==> src/rtl/nap_timer_bank.sv <==
// nap_timer_bank: N independent BCD HH:MM:SS countdown channels sharing a single one-second prescaler.
// Optional feature macro NAP_OVERSLEEP_EN: expired channels count oversleep time upward, saturating at 23:59:59.
module nap_timer_bank #(
  parameter int N          = 4,
  parameter int CH_W       = 2,
  parameter int TICK_DIV   = 50000000,
  parameter int SNOOZE_MIN = 5
) (
  input  logic            clock,
  input  logic            reset,
  input  logic            load_en,
  input  logic [CH_W-1:0] load_ch,
  input  logic [23:0]     load_time,
  input  logic [N-1:0]    start,
  input  logic [N-1:0]    pause,
  input  logic [N-1:0]    snooze,
  input  logic [CH_W-1:0] sel_ch,
  output logic [23:0]     sel_time,
  output logic [N-1:0]    running,
  output logic [N-1:0]    expired,
  output logic [N-1:0]    expire_pulse,
  output logic            any_expired,
  output logic            load_err
);

  localparam int              PW          = $clog2(TICK_DIV);
  localparam logic [PW-1:0]   PRESC_MAX   = PW'(TICK_DIV - 1);
  localparam logic [23:0]     SNOOZE_TIME = {8'h00, 4'(SNOOZE_MIN / 10), 4'(SNOOZE_MIN % 10), 8'h00};
  localparam logic [CH_W:0]   N_CH        = (CH_W + 1)'(N);

  typedef enum logic [1:0] {
    ST_IDLE    = 2'd0,
    ST_RUN     = 2'd1,
    ST_PAUSE   = 2'd2,
    ST_EXPIRED = 2'd3
  } chan_state_t;

  function automatic logic bcd_time_valid(input logic [23:0] t);
    logic ok;
    ok = (t[23:20] <= 4'd2) && (t[19:16] <= 4'd9) && (t[15:12] <= 4'd5) &&
         (t[11:8] <= 4'd9) && (t[7:4] <= 4'd5) && (t[3:0] <= 4'd9);
    if ((t[23:20] == 4'd2) && (t[19:16] > 4'd3)) ok = 1'b0;
    return ok;
  endfunction

  // Borrow ripples s1 -> s10 -> m1 -> m10 -> h1 -> h10; never called on 00:00:00.
  function automatic logic [23:0] bcd_dec(input logic [23:0] t);
    logic [23:0] r;
    r = t;
    if (r[3:0] != 4'd0) r[3:0] = r[3:0] - 4'd1;
    else begin
      r[3:0] = 4'd9;
      if (r[7:4] != 4'd0) r[7:4] = r[7:4] - 4'd1;
      else begin
        r[7:4] = 4'd5;
        if (r[11:8] != 4'd0) r[11:8] = r[11:8] - 4'd1;
        else begin
          r[11:8] = 4'd9;
          if (r[15:12] != 4'd0) r[15:12] = r[15:12] - 4'd1;
          else begin
            r[15:12] = 4'd5;
            if (r[19:16] != 4'd0) r[19:16] = r[19:16] - 4'd1;
            else begin
              r[19:16] = 4'd9;
              r[23:20] = r[23:20] - 4'd1;
            end
          end
        end
      end
    end
    return r;
  endfunction

`ifdef NAP_OVERSLEEP_EN
  function automatic logic [23:0] bcd_inc_sat(input logic [23:0] t);
    logic [23:0] r;
    r = t;
    if (t == 24'h235959) r = t;
    else if (r[3:0] != 4'd9) r[3:0] = r[3:0] + 4'd1;
    else begin
      r[3:0] = 4'd0;
      if (r[7:4] != 4'd5) r[7:4] = r[7:4] + 4'd1;
      else begin
        r[7:4] = 4'd0;
        if (r[11:8] != 4'd9) r[11:8] = r[11:8] + 4'd1;
        else begin
          r[11:8] = 4'd0;
          if (r[15:12] != 4'd5) r[15:12] = r[15:12] + 4'd1;
          else begin
            r[15:12] = 4'd0;
            if (r[19:16] != 4'd9) r[19:16] = r[19:16] + 4'd1;
            else begin
              r[19:16] = 4'd0;
              r[23:20] = r[23:20] + 4'd1;
            end
          end
        end
      end
    end
    return r;
  endfunction
`endif

  logic [PW-1:0] presc_r;
  chan_state_t   state_r [N];
  logic [23:0]   time_r  [N];
  logic [23:0]   sel_time_r;
  logic [N-1:0]  running_r;
  logic [N-1:0]  expired_r;
  logic [N-1:0]  expire_pulse_r;
  logic          load_err_r;

  logic          tick_s;
  logic          load_ok_s;
  logic [N-1:0]  load_hit_s;
  logic [N-1:0]  start_s;
  logic [23:0]   sel_time_s;

  // Tick, load qualification and readout mux; pause masks a simultaneous start.
  always_comb begin
    tick_s     = (presc_r == PRESC_MAX);
    load_ok_s  = bcd_time_valid(load_time) && ({1'b0, load_ch} < N_CH);
    start_s    = start & ~pause;
    load_hit_s = '0;
    for (int i = 0; i < N; i++) begin
      if (load_en && load_ok_s && (load_ch == CH_W'(i))) load_hit_s[i] = 1'b1;
      else load_hit_s[i] = 1'b0;
    end
    if ({1'b0, sel_ch} < N_CH) sel_time_s = time_r[sel_ch];
    else sel_time_s = 24'h000000;
  end

  // Prescaler and per-channel state machines with registered status outputs.
  always_ff @(posedge clock or negedge reset) begin
    if (!reset) begin
      presc_r        <= '0;
      sel_time_r     <= 24'h000000;
      running_r      <= '0;
      expired_r      <= '0;
      expire_pulse_r <= '0;
      load_err_r     <= 1'b0;
      for (int i = 0; i < N; i++) begin
        state_r[i] <= ST_IDLE;
        time_r[i]  <= 24'h000000;
      end
    end else begin
      presc_r    <= tick_s ? '0 : presc_r + 1'b1;
      load_err_r <= load_en & ~load_ok_s;
      sel_time_r <= sel_time_s;
      for (int i = 0; i < N; i++) begin
        expire_pulse_r[i] <= 1'b0;
        if (load_hit_s[i]) begin
          time_r[i]    <= load_time;
          state_r[i]   <= ST_IDLE;
          running_r[i] <= 1'b0;
          expired_r[i] <= 1'b0;
        end else begin
          case (state_r[i])
            ST_IDLE: begin
              if (start_s[i] && (time_r[i] == 24'h000000)) begin
                state_r[i]        <= ST_EXPIRED;
                expired_r[i]      <= 1'b1;
                expire_pulse_r[i] <= 1'b1;
              end else if (start_s[i]) begin
                state_r[i]   <= ST_RUN;
                running_r[i] <= 1'b1;
              end
            end
            ST_RUN: begin
              if (pause[i]) begin
                state_r[i]   <= ST_PAUSE;
                running_r[i] <= 1'b0;
              end else if (tick_s) begin
                time_r[i] <= bcd_dec(time_r[i]);
                if (bcd_dec(time_r[i]) == 24'h000000) begin
                  state_r[i]        <= ST_EXPIRED;
                  running_r[i]      <= 1'b0;
                  expired_r[i]      <= 1'b1;
                  expire_pulse_r[i] <= 1'b1;
                end
              end
            end
            ST_PAUSE: begin
              if (start_s[i]) begin
                state_r[i]   <= ST_RUN;
                running_r[i] <= 1'b1;
              end
            end
            ST_EXPIRED: begin
              if (snooze[i]) begin
                time_r[i]    <= SNOOZE_TIME;
                state_r[i]   <= ST_RUN;
                running_r[i] <= 1'b1;
                expired_r[i] <= 1'b0;
              end
`ifdef NAP_OVERSLEEP_EN
              else if (tick_s) begin
                time_r[i] <= bcd_inc_sat(time_r[i]);
              end
`endif
            end
            default: begin
              state_r[i]   <= ST_IDLE;
              running_r[i] <= 1'b0;
              expired_r[i] <= 1'b0;
            end
          endcase
        end
      end
    end
  end

  assign sel_time     = sel_time_r;
  assign running      = running_r;
  assign expired      = expired_r;
  assign expire_pulse = expire_pulse_r;
  assign load_err     = load_err_r;
  assign any_expired  = |expired_r;

endmodule

==> config.mk <==
export PLATFORM = ihp-sg13g2
export DESIGN_NAME = nap_timer_bank
export DESIGN_NICKNAME = d
export VERILOG_FILES = /design/src/rtl/nap_timer_bank.sv
export SDC_FILE = /design/constraint.sdc
export NUM_CORES = 1
export LEC_CHECK = 0
export BUFFER_PORTS_ARGS = -buffer_cell sg13g2_buf_4
export CORE_MARGIN = 22
export CORE_UTILIZATION = 35
export DETAILED_ROUTE_END_ITERATION = 8
export GPL_ROUTABILITY_DRIVEN = 0
export HOLD_SLACK_MARGIN = 0.12
export PLACE_DENSITY_LB_ADDON = 0.05
export SLEW_MARGIN = 5
export SYNTH_ARGS = -nofsm -noshare
export SYNTH_HDL_FRONTEND = slang
export SYNTH_SLANG_ARGS = --single-unit
==> constraint.sdc <==
create_clock -name clock -period 3.41 [get_ports clock]
set_input_delay 0.682 -clock clock [delete_from_list [all_inputs] [get_ports clock]]
set_output_delay 0.682 -clock clock [all_outputs]
set_load 0.03 [all_outputs]
==> results of run 1 <==
-- final cells by class --
class                           instances  area [µm²]  share of cell area (%)
Clock inverter                          7        38.1                   0.176
Inverter                               56         305                    1.41
Multi-Input combinational cell        883        9590                    44.4
Timing Repair Buffer                  196        2000                    9.26
Sequential cell                       167        8180                    37.8
Clock buffer                           49        1500                    6.96
-- path summary, 6_finish.rpt --
| check | from | end | slack (ps) | cells after the start |
|---|---|---|---|---|
| hold reg to reg | presc_r[6] | presc_r[6] | 280 | 1 |
| min in group asynchronous | reset | time_r[83] | 530 | 1 |
| setup / recovery | load_time[18] | time_r[17] | 1090 | 9 |
| hold / removal | presc_r[6] | presc_r[6] | 280 | 1 |
| setup reg to reg | presc_r[0] | time_r[17] | 1180 | 8 |
| max in group asynchronous | reset | time_r[71] | 1920 | 5 |
-- worst max-delay path, delay by kind of cell --
| kind | cells | cell delay, ps |
|---|---|---|
| simple gates | 3 | 620 |
| compound gates | 3 | 710 |
| buf+inv | 3 | 560 |
-- cells by family after synthesis --
logic type	count (synthesis)	share of synthesized area (%)
and+or+nand+nor	530	26.7
AOI/OAI and AO/OA	300	16.1
buffers and inverters	187	7.86
DFF	167	42.4
muxes	28	5.12
xor gates and xnor gates	25	1.88
-- synthesized netlist by cell type (17+ instances only) --
master / n
xnor2_1: 18
a22oi_1: 47
or2_1: 17
nand4_1: 28
nor2b_1: 30
buf_2: 35
buf_1: 75
nand3_1: 49
nor3_1: 82
nor4_1: 42
nand2_1: 71
mux4_1: 24
nor2_1: 80
a221oi_1: 42
a21oi_1: 54
nand2b_1: 22
dfrbpq_1: 167
and2_1: 30
inv_1: 56
o21ai_1: 140
-- flip-flops by register name (all words and copies together), names as in the netlist --
name	count
time_r	96
presc_r	26
sel_time	24
state_r	8
expire_pulse	4
expired	4
running	4
load_err	1
-- power by group through the flow --
stage                     registers, µW  clock network (µW)  logic [µW]
after floorplan                    3280                   0        1200
after global placement             3400                   0        1710
after detailed placement           3400                   0        1690
after CTS                          3370                2120        1700
after global routing               3410                2210        1890
final                              3370                2110        1720
-- metal layers --
metal	global-route usage (%)	part of all wire (%)	up-vias
Metal5	0.0577	0.16	-
Metal1	-	-	4885
Metal4	0.240	4.2	2
Metal3	16.6	48	298
Metal2	22.3	48	4814
-- stage by stage --
step / std cells / cell area [µm²] / power [µW] / hold WS [ps]
4_1_cts: 1358 / 21600 / 7200 / 285
3_3_place_gp: 1302 / 20100 / 5110 / 276
5_1_grt: 1358 / 21600 / 7510 / 306
3_5_place_dp: 1302 / 20100 / 5090 / 275
2_1_floorplan: 1237 / 19300 / 4480 / 260
6_report: 1358 / 21600 / 7190 / 282
==> flow_summary_export.csv, run 1 <==
group,metric,value,unit
outcome,status,"finished, violations left",
outcome,failed_checks,"max-fanout violations",
cts,htree_levels,5,
timing,min_period,2320,ps
layout,nFillCells,3404,
detailed_routing,wl_metal3,27400,µm
logic_synthesis,synth_area,19300,µm²
floorplanning,tap-cell-count,0,
cts,clock_latency,380,ps
timing,worst_slew_pin_slew,611,ps
floorplanning,io_pins,81,
cts,cts_tree,"built",
layout,num_antenna_cells,0,
layout,layout_common_cells,"dfrbpq_1, o21ai_1, buf_1",
floorplanning,floorplan.initialDensity,35.7,%
power_and_ir_drop,total_leakage_power,2.13,µW
logic_synthesis,synth_top_area_share,42.4,%
layout,layout-drive-gt1-share,11.2,%
timing,setup_tns,0,ps
floorplanning,die_area,77700,µm²
cts,clk_path_buf_depth,3,
setup_path,path_class,"in -> reg",
global_route,grt_max_degree,17,
detailed_routing,wirelength,57000,µm
setup_path,crit_chain,"buf_4, nor3_1, nor2b_1, nor3_2, a221oi_1, buf_1, buf_1, o21ai_1, o21ai_1",
global_route,grt_pass1_wl,82600,µm
logic_synthesis,synth-seq-area-share,42.4,%
cts,root_buffer,"buf_8",
timing,rsz0062_at_grt,"no",
setup_path,slowest_stage,"a221oi_1",
cts,ctsHoldBuffers,0,
logic_synthesis,synth_ff_type,"dfrbpq_1",
layout,nets,1396,
power_and_ir_drop,clkPwrFrac,29.3,%
power_and_ir_drop,vdd_drop_max,3.51,mV
setup_path,worstPathArrival,2570,ps
detailed_routing,wl_per_cell,42.0,µm
detailed_routing,ant_nets,0,
logic_synthesis,synth.distinct_cells,34,
cts,postCtsSetupBuffers,0,
logic_synthesis,yosys_warnings,1,
logic_synthesis,ys_ff_latch,167,
detailed_routing,drt-initial-drc-count,719,
detailed_routing,drcViolationCount,0,
layout,final_util,40.0,%
timing,setup_ws,1090,ps
detailed_routing,viasPerCell,7.36,
floorplanning,num_rows,61,
floorplanning,die_w,279,µm
setup_path,max_stage_delay,550,ps
floorplanning,core_area,54000,µm²
detailed_routing,route.metal4.wl,2370,µm
global_route,grt_pass1_vias,10170,
detailed_routing,vias,9999,
run,maxCapViolCount,0,
power_and_ir_drop,power.density,333,nW/µm²
cts,numCtsBuffers,49,
power_and_ir_drop,comb_power_share,23.9,%
timing,min_period_over_period,68.1,%
floorplanning,die_h,279,µm
power_and_ir_drop,switching_share,28.6,%
setup_path,cp.required,3660,ps
timing,drv_fanout,1,
setup_path,setup.worst_path.end_class,"flop",
logic_synthesis,synth_area_leader_cell,"dfrbpq_1",
timing,hold_violations,0,
power_and_ir_drop,power_switching,2060,µW
placement,dp_hpwl,44000,µm
setup_path,cp_max_fo,8,
timing,max_freq,430,MHz
global_route,gr-total-overflow,0,
power_and_ir_drop,p_int,5130,µW
cts,post_cts_resize_count,0,
detailed_routing,metal2Wirelength,27100,µm
detailed_routing,firstDrtPassIters,4,
logic_synthesis,syn_inst,1237,
logic_synthesis,syn_nets,1280,
global_route,grt_usage,9.66,%
timing,drv_slew,0,
power_and_ir_drop,pwr-share-seq,46.8,%
timing,finalSetupViolCount,0,
logic_synthesis,synth.area.top_cells,"dfrbpq_1, o21ai_1, mux4_1, nor3_1, a221oi_1",
logic_synthesis,synth.avg_cell_area,15.6,µm²
worst_hold_path,hold_class,"reg -> reg",
placement,portBuffers,80,
timing,clock_skew,11.7,ps
placement,pre_cts_ws,705,ps
cts,clkTransAtPathRegs,30,ps
layout,layout_commonest_cell,"dfrbpq_1",
cts,cts.sink_count,167,
global_route,antenna_found_initial,0,
layout,syn_to_final_growth,12.1,%
setup_path,start_kind,"primary input",
timing,slew_headroom,75.6,%
Power figures use the tool's default switching activity.
==> run 2, diff against run 1 <==
--- a/config.mk
+++ b/config.mk
@@ -5,6 +5,7 @@
 export SDC_FILE = /design/constraint.sdc
 export NUM_CORES = 1
 export LEC_CHECK = 0
+export ABC_AREA = 1
 export BUFFER_PORTS_ARGS = -buffer_cell sg13g2_buf_4
 export CORE_MARGIN = 22
 export CORE_UTILIZATION = 35
==> constraint.sdc (replaced) <==
create_clock -name clock -period 2 [get_ports clock]
set_input_delay 0.4 -clock clock [delete_from_list [all_inputs] [get_ports clock]]
set_output_delay 0.4 -clock clock [all_outputs]
set_load 0.03 [all_outputs]
==> flow_summary_export.csv, run 2 <==
group,metric,value,unit
global_route,antenna_found_initial,0,
detailed_routing,ant_nets,0,
timing,rsz0062_at_grt,"yes",
logic_synthesis,synth.area.top_cells,"dfrbpq_1, nand2_1, o21ai_1, a21oi_1, a22oi_1",
logic_synthesis,synth_area,18300,µm²
global_route,grt_max_degree,17,
cts,htree_levels,5,
floorplanning,die_area,74300,µm²
layout,layout_common_cells,"buf_1, nand2_1, dfrbpq_1",
detailed_routing,metal2Wirelength,27300,µm
timing,drv_fanout,1,
detailed_routing,drcViolationCount,0,
detailed_routing,wl_per_cell,29.2,µm
timing,clock_skew,19.1,ps
setup_path,setup.worst_path.end_class,"flop",
setup_path,cp_max_fo,2,
detailed_routing,route.metal4.wl,1440,µm
timing,max_freq,481,MHz
logic_synthesis,ys_ff_latch,167,
logic_synthesis,ys_top_cells_by_count,"nand2_1, dfrbpq_1, inv_1",
setup_path,start_kind,"flop",
layout,final_util,46.6,%
worst_hold_path,hold_class,"in -> reg",
cts,clkTransAtPathRegs,30,ps
logic_synthesis,synth.avg_cell_area,13.5,µm²
timing,min_period_over_period,104,%
detailed_routing,wl_metal3,24800,µm
detailed_routing,firstDrtPassIters,4,
logic_synthesis,yosys_warnings,1,
layout,num_antenna_cells,0,
timing,worst_slew_pin_slew,263,ps
logic_synthesis,syn_inst,1351,
floorplanning,core_area,51700,µm²
outcome,status,"finished, violations left",
setup_path,slowest_stage,"dfrbpq_2",
detailed_routing,top_layer,"Metal5",
logic_synthesis,synth.distinct_cells,33,
timing,drv_slew,0,
layout,syn_to_final_growth,31.9,%
timing,setup_ws,-80.1,ps
power_and_ir_drop,finalPower,15300,µW
cts,root_buffer,"buf_8",
setup_path,cp.required,2250,ps
logic_synthesis,synth_top_area_share,44.8,%
cts,cts.sink_count,167,
cts,clk_path_buf_depth,3,
power_and_ir_drop,power.density,636,nW/µm²
floorplanning,die_h,273,µm
power_and_ir_drop,vdd_drop_max,14.4,mV
cts,clock_latency,390,ps
layout,nets,1867,
cts,cts_tree,"built",
setup_path,max_stage_delay,180,ps
floorplanning,num_rows,60,
setup_path,worstPathArrival,2330,ps
floorplanning,die_w,273,µm
logic_synthesis,yosysMostFrequentCell,"nand2_1",
cts,numCtsBuffers,49,
timing,slew_headroom,89.5,%
timing,min_period,2080,ps
layout,nFillCells,3226,
detailed_routing,vias,10884,
setup_path,path_class,"reg -> reg",
logic_synthesis,synth-seq-area-share,44.8,%
detailed_routing,wirelength,53500,µm
timing,finalSetupViolCount,4,
layout,largest_register,"time_r",
power_and_ir_drop,total_leakage_power,1.85,µW
placement,dp_hpwl,42800,µm
layout,layout.area.seq,8190,µm²
layout,layout-drive-gt1-share,17.2,%
layout,largest_reg_flops,96,
logic_synthesis,synth_ff_type,"dfrbpq_1",
detailed_routing,drt-initial-drc-count,625,
setup_path,crit_top_cell,"buf_1",
layout,layout_commonest_cell,"buf_1",
global_route,grt_pass1_vias,10744,
global_route,gr-total-overflow,0,
logic_synthesis,syn_nets,1394,
outcome,failed_checks,"max-fanout violations, negative setup slack",
floorplanning,floorplan.initialDensity,35.3,%
layout,multiInputGateArea,8940,µm²
global_route,grt_usage,9.45,%
global_route,grt_pass1_wl,77900,µm
floorplanning,tap-cell-count,0,
run,maxCapViolCount,0,
placement,portBuffers,80,
logic_synthesis,synth_area_leader_cell,"dfrbpq_1",
timing,hold_violations,0,
detailed_routing,viasPerCell,5.95,
floorplanning,io_pins,81,
run 2: changes by cell type after synthesis, sizes merged, moves of 47 or more:
cell	before	now
nand2	73	248
inv	56	161
buf	131	64
nor2	80	135
a21oi	55	107
nor4	57	10
run 2: stage by stage:
step	worst slack, ps	hold WS [ps]	instances	TNS [ps]	cell area [µm²]
6_report	-80.1	232	1829	-215	24100
3_5_place_dp	-299	274	1708	-16700	21700
2_1_floorplan	6.17	255	1351	0	18300
3_3_place_gp	-229	273	1708	-10490	21700
5_1_grt	-264	184	1829	-2790	24100
4_1_cts	9.07	145	1770	0	23400
run 2: final timing paths:
check                           start           to  slack, ps  cells past startpoint
max reg2reg                time_r[25]   time_r[33]        -80                     25
min                         sel_ch[1]  sel_time[8]        230                      3
max in group asynchronous       reset    time_r[6]       1110                      4
min in group asynchronous       reset   state_r[7]        280                      1
max                        time_r[25]   time_r[33]        -80                     25
min reg2reg                presc_r[6]   presc_r[6]        280                      1
run 2: layer usage:
layer   vias to the layer above  global-route usage (%)
Metal1                     5614                       -
Metal2                     5055                    22.7
Metal3                      213                    15.8
Metal4                        2                       0
Metal5                        -                       0
run 2: kinds of logic (layout without fill, tap and decap cells):
| kind of cell | after synthesis | count (layout) | synth area share, % |
|---|---|---|---|
| AOI/OAI and AO/OA | 326 | 326 | 17.2 |
| buffers and inverters | 225 | 703 | 7.81 |
| and+or+nand+nor | 598 | 598 | 27.4 |
| xor gates and xnor gates | 35 | 35 | 2.78 |
| DFF | 167 | 167 | 44.8 |
run 2: final cells by class:
class | instances | area share (%)
timing repair buffer | 486 | 18.8
clock inverter | 7 | 0.158
sequential | 167 | 34.0
multi-input combinational | 959 | 37.1
inverter | 161 | 3.73
clock buffer | 49 | 6.24
run 2: critical path, delay by kind of cell, from the launching register on:
| kind | cells | cell delay (ps) |
|---|---|---|
| buffers and inverters | 19 | 1190 |
| and+or+nand+nor | 4 | 400 |
| DFF | 1 | 180 |
| AOI/OAI and AO/OA | 2 | 150 |
run 2: repair_timing:
item / CTS / global route
hold buffers: 0 / 1
endpoints found under the setup margin: 9 / 47
setup buffers: 6 / 61
pin swaps: 5 / 59
hold endpoints to repair: 0 / 1
gates resized for setup: 14 / 71
run 2: power breakdown:
group | internal (µW) | switching, µW
registers | 5820 | 586
logic | 2260 | 3100
clock network | 2390 | 1200
total | 10500 | 4890
==> run 3, diff against run 2 <==
==> constraint.sdc (replaced) <==
create_clock -name clock -period 2.4 [get_ports clock]
set_input_delay 0.48 -clock clock [delete_from_list [all_inputs] [get_ports clock]]
set_output_delay 0.48 -clock clock [all_outputs]
set_load 0.03 [all_outputs]
==> flow_summary_export.csv, run 3 (same netlist as run 2, synthesis figures left out) <==
group,metric,value,unit
global_route,antenna_found_initial,0,
layout,nets,1688,
timing,worst_slew_pin_slew,286,ps
timing,hold_violations,0,
detailed_routing,firstDrtPassIters,5,
timing,min_period,2230,ps
cts,cts_tree,"built",
power_and_ir_drop,comb_power_share,31.6,%
global_route,top_usage_layer,"Metal2",
setup_path,start_kind,"flop",
placement,portBuffers,80,
layout,largest_reg_flops,96,
global_route,grt_pass1_vias,10300,
timing,drv_fanout,1,
global_route,gr-usage-metal2,21.9,%
setup_path,cp_max_fo,4,
floorplanning,core_area,51700,µm²
setup_path,path_class,"reg -> reg",
power_and_ir_drop,p_int,8360,µW
floorplanning,die_h,273,µm
timing,max_freq,448,MHz
detailed_routing,wirelength,51100,µm
global_route,metal3_usage,15.2,%
layout,fin_cells,1650,
global_route,gr-total-overflow,0,
cts,htree_levels,5,
layout,num_antenna_cells,0,
timing,setup_tns,0,ps
global_route,grt_pass1_wl,75600,µm
floorplanning,die_area,74300,µm²
global_route,grt_max_degree,17,
timing,drv_slew,0,
cts,clkTransAtPathRegs,30,ps
timing,finalSetupViolCount,0,
floorplanning,io_pins,81,
cts,clock_latency,380,ps
detailed_routing,viasPerCell,6.18,
timing,min_period_over_period,93.1,%
worst_hold_path,hold_class,"reg -> reg",
power_and_ir_drop,total_leakage_power,1.92,µW
power_and_ir_drop,power_switching,3840,µW
layout,layout_common_cells,"nand2_1, buf_1, inv_1",
floorplanning,tap-cell-count,0,
detailed_routing,drt-initial-drc-count,506,
setup_path,setup.worst_path.end_class,"flop",
power_and_ir_drop,power.density,544,nW/µm²
detailed_routing,vias,10205,
timing,clock_skew,9.40,ps
power_and_ir_drop,vdd_drop_max,16.2,mV
timing,slew_headroom,88.6,%
placement,dp_hpwl,41200,µm
power_and_ir_drop,clkPwrFrac,24.4,%
layout,largest_register,"time_r",
detailed_routing,wl_per_cell,30.9,µm
setup_path,cp.required,2660,ps
detailed_routing,ant_nets,0,
cts,numCtsBuffers,49,
setup_path,worstPathArrival,2490,ps
floorplanning,floorplan.initialDensity,35.3,%
layout,final_util,43.3,%
cts,clk_path_buf_depth,3,
timing,setup_ws,167,ps
run,maxCapViolCount,0,
layout,layout-drive-gt1-share,13.9,%
cts,root_buffer,"buf_8",
detailed_routing,drcViolationCount,0,
global_route,grt_use_metal4,0.0766,%
timing,whs,277,ps
placement,pre_cts_ws,-87.8,ps
placement,dp.cells,1574,
outcome,failed_checks,"max-fanout violations",
floorplanning,num_rows,60,
layout,syn_to_final_growth,22.6,%
power_and_ir_drop,pwr-share-seq,44.1,%
global_route,grt_usage,9.12,%
floorplanning,die_w,273,µm
layout,layout_commonest_cell,"nand2_1",
outcome,status,"finished, violations left",
cts,cts.sink_count,167,
layout,nFillCells,3363,
power_and_ir_drop,switching_share,31.5,%
-- run 3: power groups by stage --
stage / Combinational (µW) / Sequential (µW) / Clock, µW
after global routing: 4310 / 5470 / 3130
after CTS: 3790 / 5390 / 3010
after global placement: 3760 / 5420 / 0
after floorplan: 2340 / 5320 / 0
final: 3850 / 5380 / 2970
after detailed placement: 3760 / 5420 / 0
-- run 3: critical path, stage by stage, from the launching register on --
cell and delay [ps]:
dfrbpq_1 220, nor2_1 130, nand3_1 170, nor3_2 150, nand4_1 140, buf_2 110, buf_1 100, nor2_1 110
nand3_1 90, nand2_1 80, nand2_1 90, nor2b_1 80, nand2_1 60, nor3_1 120, nand3_1 120, buf_4 110
nand3_1 60, nand3_1 80, nand2_1 40, nand2_1 40
-- run 3: final timing paths --
| path | end | cells past startpoint | from | slack, ps |
|---|---|---|---|---|
| max | running[0] | 19 | time_r[75] | 170 |
| min | presc_r[6] | 1 | presc_r[6] | 280 |
| max reg2reg | running[0] | 19 | time_r[75] | 170 |
| min reg2reg | presc_r[6] | 1 | presc_r[6] | 280 |
| max in group asynchronous | presc_r[0] | 4 | reset | 1430 |
| min in group asynchronous | time_r[40] | 2 | reset | 410 |
-- run 3: final cells by class --
cell class / count / area, µm² / share of cell area (%)
Clock buffer: 49 / 1500 / 6.71
Clock inverter: 7 / 38.1 / 0.170
Inverter: 161 / 882 / 3.94
Multi-Input combinational cell: 959 / 8710 / 38.9
Sequential cell: 167 / 8180 / 36.5
Timing Repair Buffer: 307 / 3090 / 13.8
-- run 3: routing by layer --
| layer | routed length, µm | vias to the layer above |
|---|---|---|
| Metal5 | 51 | - |
| Metal4 | 1440 | 8 |
| Metal3 | 23800 | 220 |
| Metal2 | 25800 | 4716 |
| Metal1 | - | 5261 |
-- run 3: stage by stage --
| stage | area (µm²) | total power, µW |
|---|---|---|
| after global placement | 20700 | 9180 |
| after floorplan | 18300 | 7670 |
| after global routing | 22400 | 12900 |
| after CTS | 22200 | 12200 |
| after detailed placement | 20700 | 9180 |
| final | 22400 | 12200 |
-- run 3: what timing repair did --
action,CTS,global route
resized for setup,0,11
hold buffers,0,0
setup buffers,0,20
endpoints found under the setup margin,0,17
